<file path="config.mk">
export PLATFORM = ihp-sg13g2
export DESIGN_NAME = snn_spike_decoder
export DESIGN_NICKNAME = d
export VERILOG_FILES = /design/src/rtl/snn_spike_decoder.sv
export SDC_FILE = /design/constraint.sdc
export NUM_CORES = 1
export LEC_CHECK = 0
export BUFFER_PORTS_ARGS = -buffer_cell sg13g2_buf_2
export CAP_MARGIN = 10
export CORE_ASPECT_RATIO = 1.5
export CORE_UTILIZATION = 55
export DETAILED_ROUTE_END_ITERATION = 8
export HOLD_SLACK_MARGIN = 0.08
export PLACE_DENSITY = 0.76
export SYNTH_ARGS = -nofsm -noshare
export SYNTH_HDL_FRONTEND = slang
export SYNTH_SLANG_ARGS = --single-unit
</file>
<file path="constraint.sdc">
create_clock -name clk -period 2.19 [get_ports clk]
set_input_delay 0.1095 -clock clk [delete_from_list [all_inputs] [get_ports clk]]
set_output_delay 0.1095 -clock clk [all_outputs]
set_load 0.005 [all_outputs]
</file>
<file path="src/rtl/snn_spike_decoder.sv">
// snn_spike_decoder: windowed spike counting with argmax decode; SNN_SPIKE_DEC_SEG_EN enables the seven-segment encoder
module snn_spike_decoder #(
  parameter int WINDOW = 255,
  parameter int CNT_W  = 8
) (
  input  logic             clk,
  input  logic             rst_n,
  input  logic             ena,
  input  logic [7:0]       spike_in,
  output logic [2:0]       winner,
  output logic [CNT_W-1:0] winner_cnt,
  output logic             none,
  output logic             valid,
  output logic             busy,
  output logic [6:0]       seg
);
  typedef enum logic [1:0] {IDLE, COUNT, SCAN, DONE} state_t;
  localparam logic [CNT_W-1:0] CMAX  = '1;
  localparam logic [15:0]      WLAST = 16'(WINDOW);
  state_t state, state_nx;
  logic [CNT_W-1:0] cnt [8];
  logic [15:0] wcnt;
  logic [2:0] step, best_idx, idx_nx;
  logic [CNT_W-1:0] best, best_nx;
  logic sample, last, gt, fin;
  assign sample  = ena && (state == IDLE || state == COUNT);
  assign last    = sample && (wcnt + 16'd1 == WLAST);
  assign gt      = cnt[step] > best;
  assign best_nx = gt ? cnt[step] : best;
  assign idx_nx  = gt ? step : best_idx;
  assign fin     = state == SCAN && step == 3'd7;
  assign busy    = state == SCAN || state == DONE;
  // next-state selection; the first enabled IDLE cycle is already window cycle 1
  always_comb begin
    state_nx = state;
    case (state)
      IDLE:    state_nx = ena ? (last ? SCAN : COUNT) : IDLE;
      COUNT:   state_nx = last ? SCAN : COUNT;
      SCAN:    state_nx = step == 3'd7 ? DONE : SCAN;
      default: state_nx = ena ? COUNT : IDLE;
    endcase
  end
  // state register
  always_ff @(posedge clk)
    state <= !rst_n ? IDLE : state_nx;
  // per-line saturating spike counters, cleared once the decision is out
  for (genvar i = 0; i < 8; i++) begin : g_cnt
    always_ff @(posedge clk)
      if (!rst_n || state == DONE) cnt[i] <= '0;
      else if (sample && spike_in[i] && cnt[i] != CMAX) cnt[i] <= cnt[i] + CNT_W'(1);
  end
  // sampled-cycle counter; rewinds on the final sample of the window
  always_ff @(posedge clk)
    if (!rst_n || state == DONE) wcnt <= '0;
    else if (sample) wcnt <= last ? 16'd0 : wcnt + 16'd1;
  // sequential argmax; strict compare keeps the lowest index on ties
  always_ff @(posedge clk)
    if (!rst_n || state != SCAN) begin
      step     <= '0;
      best     <= '0;
      best_idx <= '0;
    end else begin
      step     <= step + 3'd1;
      best     <= best_nx;
      best_idx <= idx_nx;
    end
  // decision registers load on the last scan step so they are fresh during DONE
  always_ff @(posedge clk)
    if (!rst_n) begin
      winner     <= '0;
      winner_cnt <= '0;
      none       <= 1'b0;
      valid      <= 1'b0;
    end else begin
      valid <= fin;
      if (fin) begin
        winner     <= idx_nx;
        winner_cnt <= best_nx;
        none       <= best_nx == '0;
      end
    end
`ifdef SNN_SPIKE_DEC_SEG_EN
  function automatic logic [6:0] enc(input logic [2:0] d);
    case (d)
      3'd0:    enc = 7'b0111111;
      3'd1:    enc = 7'b0000110;
      3'd2:    enc = 7'b1011011;
      3'd3:    enc = 7'b1001111;
      3'd4:    enc = 7'b1100110;
      3'd5:    enc = 7'b1101101;
      3'd6:    enc = 7'b1111101;
      default: enc = 7'b0000111;
    endcase
  endfunction
  // display pattern follows the decision; blank when no line spiked
  always_ff @(posedge clk)
    if (!rst_n) seg <= '0;
    else if (fin) seg <= best_nx == '0 ? 7'd0 : enc(idx_nx);
`else
  assign seg = '0;
`endif
endmodule

</file>
==> results of run 1 <==
==> flip-flops by register name (all words and copies together) (netlist names) <==
register,count
none,1
valid,1
state,2
step,3
best_idx,3
winner,3
best,8
cnt,64
winner_cnt,8
wcnt,16
==> through the flow <==
step | power [mW] | setup slack (ps) | std cells
floorplan | 2.92 | 537 | 842
global placement | 2.92 | 288 | 835
detailed placement | 2.93 | 174 | 835
CTS | 4.59 | 170 | 859
global route | 4.69 | 6.29 | 859
finish | 4.57 | 99.1 | 859
==> layer usage <==
layer   up-vias  global-route usage, %  part of all wire, %  wire, um
Metal1     2757                      -                    -         -
Metal5        -                      0               0.0049         1
Metal4        2                  0.389                  6.4      1300
Metal3      212                   10.7                   36      7380
Metal2     2400                   25.6                   58     11800
==> cell usage in the layout (no fill, tap or decap), drive strengths merged, types with 18 or more instances in the layout <==
| cell type | netlist | final |
|---|---|---|
| nand2b | 21 | 21 |
| o21ai | 95 | 95 |
| nand4 | 18 | 18 |
| mux2 | 27 | 27 |
| nand2 | 60 | 60 |
| inv | 21 | 24 |
| buf | 65 | 75 |
| and2 | 18 | 18 |
| nand3 | 43 | 43 |
| xor2 | 26 | 26 |
| nor2 | 84 | 84 |
| dfrbpq | 109 | 109 |
| tiehi | 1 | 109 |
| a21oi | 55 | 55 |
==> cell type report <==
class,instances,area (um^2),area share (%)
clock inverter,3,16.3,0.124
tie,116,842,6.41
multi-input combinational,531,5500,41.9
sequential,109,5340,40.7
inverter,21,116,0.884
clock buffer,17,749,5.71
timing repair buffer,62,562,4.28
==> worst max-delay path, cell delays in order, from the launching register on <==
cell and delay (ps):
dfrbpq_1 230, buf_2 190, mux2_1 220, mux4_1 260
xnor2_1 190, nand4_1 180, a21o_1 170, nand3_1 90
buf_1 200, o21ai_1 130, a21oi_1 90
==> power by group through the flow <==
stage / sequential, mW / combinational (mW) / clock, mW
final: 2.75 / 0.160 / 1.66
after global routing: 2.76 / 0.180 / 1.75
after CTS: 2.75 / 0.154 / 1.68
after detailed placement: 2.78 / 0.149 / 0
after global placement: 2.78 / 0.143 / 0
after floorplan: 2.76 / 0.155 / 0
==> worst min path at each step <==
stage          cells after the start  slack [ps]           from             to
2_1_floorplan                      2         220            ena       state[0]
3_3_place_gp                       2         290  winner_cnt[5]  winner_cnt[5]
3_5_place_dp                       2         300      cnt[2][3]      cnt[2][3]
4_1_cts                            5          90    spike_in[6]      cnt[6][6]
5_1_grt                            5         100    spike_in[6]      cnt[6][6]
6_report                           5         100    spike_in[0]      cnt[0][6]
==> logic make-up (layout without fill, tap and decap cells) <==
group / after synthesis / in the layout / share of synthesized area [%]
AO/OA/AOI/OAI: 171 / 171 / 13.9
XOR/XNOR: 37 / 37 / 4.60
buffers and inverters: 86 / 103 / 7.02
flip-flops: 109 / 109 / 45.7
multiplexers: 37 / 37 / 7.46
other: 2 / 116 / 0.124
AND/OR/NAND/NOR: 286 / 286 / 21.1
==> cell usage after synthesis (3+ instances only) <==
master	count	area share, %
nand3b_1	8	0.87
nor2_1	84	5.2
buf_8	5	1.0
a21oi_1	53	4.1
nand3_1	43	3.3
o21ai_1	95	7.4
dfrbpq_1	109	46
a21o_1	13	1.4
and3_1	8	0.87
a22oi_1	7	0.65
nor2b_1	4	0.31
mux2_1	27	4.2
nand2b_1	20	1.6
mux4_1	10	3.3
xor2_1	26	3.2
inv_1	20	0.93
buf_1	49	3.0
buf_2	4	0.31
nand4_1	18	1.7
and2_1	18	1.4
nor3_1	10	0.78
buf_4	4	0.50
nand2_1	60	3.7
buf_16	3	1.2
xnor2_1	11	1.4
nor4_1	7	0.65
==> impl_metrics.toml, run 1 <==
[placed_design]
port_buffers = 24
place.detailed.hpwl_mm = 16.0
place_area_um2 = 12300
gp_congestion = 0.472

[sta]
drv_fanout = 1
final_hold_viol_count = 0
max_freq_mhz = 478
slew_violations = 0
skew_ps = 7.77
worst_slew_pin_slew_ps = 405
slew_headroom_pct = 83.9
fin_crit_ps = 2090
fin_hold_ws_ps = 101
fin_crit_sh_pct = 95.5
grt_setup_unrepaired = "false"
finalSetupTns_ps = 0
finalSetupViolCount = 0

[status]
violations = "max-fanout violations"
status = "complete, but fails checks"

[clocking]
cts.sinks = 109
hold_buffers = 4
cts-resized-gates = 0
cts_setup_buffers = 0
clock-root-buffer = "buf_8"
worstSkewPairLatency_ps = 300
htreeDepth = 4
clockBufferDepth = 2
cts_buffers = 17
clk_pin_slew_ps = 30
cts_tree = "done"

[synth]
ys.flop_type = "dfrbpq_1"
syn_area_per_cell_um2 = 16.0
synth-seq-cells = 109
synth.distinct_cells = 35
ys_warn_count = 1
ys_seq_area_share_pct = 45.7
netlist_area_um2 = 11700
syn-instance-count = 728

[drt]
drt.antenna.violating_nets = 0
routed_via_density = 6.25
drt_iter0_markers = 470
vias = 5371
drcViolationCount = 0
dr.pass1.iters = 4
wl_per_cell_um = 23.8
drt-total-wl_mm = 20.5

[die]
start_util_pct = 56.6
fp-row-count = 46
dieArea_um2 = 32900
core_um2 = 20600
ioPinCount = 32
die_height_um = 213
n_tap_cell = 0
die_w_um = 154

[global_routing]
antenna_found_initial = 0
grt_use_total_pct = 8.71
grt_pass1_vias = 5137
grt_pass1_wl_mm = 33.1
grt_max_degree = 17
grt_overflow = 0

[setup_path]
r2r_slack_ps = 100
required_ps = 2360
cp_max_fo = 8
timing.rr.start = "step[2]"
arrival_ps = 2260
cp-startpoint = "step[2]"
r2r_end = "best_idx[0]"
reg2regPathDepth = 10
worstSetupPathType = "reg2reg"
cp-start-kind = "flip-flop"
end_kind = "flip-flop"
endpoint = "best_idx[0]"

[layout]
nets = 869
drive_gt1_share_pct = 6.05
final_area_um2 = 13100
diodes = 0
fin_util_pct = 63.7
fill_cells = 1059
areaGrowthSynthToFinish_pct = 12.4

[pwr]
vdd_drop_max_mv = 6.11
seqPwrFrac_pct = 60.3
power.internal_mw = 3.88
clockPowerShare_pct = 36.2
switching_share_pct = 15.2
switchingPower_mw = 0.694
power_density_nw_per_um2 = 348
p_leak_nw = 530
combPwrFrac_pct = 3.5

[job]
drv_cap = 0

[min_path]
hp-class = "in2reg"
No activity file was read; power rests on OpenSTA's default activity.
==> run 2, diff against run 1 <==
--- a/config.mk
+++ b/config.mk
@@ -11,6 +11,7 @@
 export CORE_UTILIZATION = 55
 export DETAILED_ROUTE_END_ITERATION = 8
 export HOLD_SLACK_MARGIN = 0.08
+export MAX_ROUTING_LAYER = Metal4
 export PLACE_DENSITY = 0.76
 export SYNTH_ARGS = -nofsm -noshare
 export SYNTH_HDL_FRONTEND = slang
==> run 2 against run 1 <==
The run still ends with max-fanout violations unresolved. Sequential power about the same. Final cell count unchanged. Fmax down 0.36%. Routed wire length about the same. Worst setup slack worse by 7.5 ps. Clock skew up 1.2 ps. Clock-buffer cell count unchanged. Combinational power about the same. Non-clock buffer count unchanged. Largest power group unchanged.
==> impl_metrics.toml, run 2 (same netlist as run 1, synthesis figures left out) <==
[setup_path]
cp-startpoint = "step[2]"
cp-start-kind = "flip-flop"
crit_chain = "buf_2 > mux2_1 > mux4_1 > xnor2_1 > nand4_1 > a21o_1 > nand3_1 > buf_1 > o21ai_1 > a21oi_1"
cp_slowest_cell = "mux4_1"
cp_max_fo = 8
end_kind = "flip-flop"
worstSetupPathType = "reg2reg"
arrival_ps = 2260
required_ps = 2350
timing.rr.start = "step[2]"
max_stage_delay_ps = 260

[pwr]
seqPwrFrac_pct = 60.3
vdd_drop_max_mv = 6.11
clockPowerShare_pct = 36.2
p_leak_nw = 530
switching_share_pct = 15.2
power.internal_mw = 3.88
switchingPower_mw = 0.695
power_density_nw_per_um2 = 348
combPwrFrac_pct = 3.5

[sta]
fin_crit_sh_pct = 95.8
finalSetupTns_ps = 0
finalSetupViolCount = 0
layout_setup_ws_ps = 91.6
grt_setup_unrepaired = "false"
skew_ps = 8.95
fin_crit_ps = 2100
worst_slew_pin_slew_ps = 411
slew_headroom_pct = 83.6
slew_violations = 0
max_freq_mhz = 477
drv_fanout = 1
final_hold_viol_count = 0

[status]
violations = "max-fanout violations"
status = "complete, but fails checks"

[layout]
drive_gt1_share_pct = 6.05
largest_register_ffs = 64
diodes = 0
areaGrowthSynthToFinish_pct = 12.4
largest_register = "cnt"
nets = 869
layout_common_cells = "109 x dfrbpq_1, 109 x tiehi, 95 x o21ai_1"
reg_top3 = "cnt: 64 flops, wcnt: 16 flops"

[global_routing]
grt_pass1_vias = 5168
antenna_found_initial = 0
grt_pass1_wl_mm = 33.1
grt_max_degree = 17
grt_overflow = 0
grt_use_total_pct = 12.1

[die]
fp-row-count = 46
ioPinCount = 32
start_util_pct = 56.6
n_tap_cell = 0
core_um2 = 20600
die_height_um = 213
die_w_um = 154
dieArea_um2 = 32900

[drt]
dr.pass1.iters = 4
vias = 5410
wl_per_cell_um = 23.9
drcViolationCount = 0
drt_iter0_markers = 423
drt.antenna.violating_nets = 0
drt-total-wl_mm = 20.5
wl_metal4_mm = 1.24
wl_metal3_mm = 7.41
wl_metal2_mm = 11.9
routed_via_density = 6.30

[clocking]
htreeDepth = 4
worstSkewPairLatency_ps = 300
clock-root-buffer = "buf_8"
cts.sinks = 109
cts_tree = "done"
cts_buffers = 17
clockBufferDepth = 2
cts_setup_buffers = 0
cts-resized-gates = 0
clk_pin_slew_ps = 30

[job]
drv_cap = 0

[placed_design]
port_buffers = 24
dp_slack_ps = 174
gp_congestion = 0.580
place.detailed.hpwl_mm = 16.0

[min_path]
hp-start = "spike_in[6]"
hp-class = "in2reg"
run 2: cell counts in the layout (fill, tap and decap cells not counted):
No cell type changed its count.
run 2: path summary, 6_finish.rpt:
kind | end | slack, ps | cells past startpoint
worst max-delay path | best_idx[1] | 90 | 10
worst min register to register | cnt[2][3] | 300 | 2
worst min-delay path | cnt[6][6] | 100 | 5
worst max register to register | best_idx[1] | 90 | 10
run 2: cell type report:
cell class | count | area (um^2)
clock buffers | 17 | 749
clock inverters | 3 | 16.3
fillers | 1059 | 7490
inverters | 21 | 116
multi-input cells | 531 | 5500
flip-flops and latches | 109 | 5340
tie cells | 116 | 842
repair buffers | 62 | 562
run 2: power by group through the flow:
stage	Clock, mW	Sequential [mW]	Combinational (mW)
2_1_floorplan	0	2.76	0.155
3_3_place_gp	0	2.78	0.143
4_1_cts	1.68	2.75	0.154
3_5_place_dp	0	2.78	0.149
6_report	1.66	2.76	0.160
5_1_grt	1.75	2.76	0.180
run 2: per-layer routing:
metal   share of wire [%]  global-route usage (%)
Metal2                 58                    25.5
Metal5                  0                       -
Metal3                 36                    10.8
Metal4                6.0                   0.389
run 2: critical path: cells and delay by family (launching register included):
family          cells  cell delay, ps
flops               1             240
mux                 2             480
buf+inv             2             390
xor+xnor            1             190
simple gates        2             270
compound gates      3             390
run 2: repair_timing:
action / CTS / global route
hold buffers: 4 / 0
endpoints found under the setup margin: 0 / 0
hold endpoints to repair: 8 / 0
run 2: per-stage QoR:
stage	hold slack (ps)	total power, mW	cells	cell area [um^2]	util, %
floorplan	223	2.92	842	12500	-
global placement	293	2.92	835	12300	59.7
finish	97.4	4.57	859	13100	63.7
global route	97.4	4.69	859	13100	63.7
CTS	85.0	4.59	859	13100	63.7
detailed placement	296	2.93	835	12300	59.7
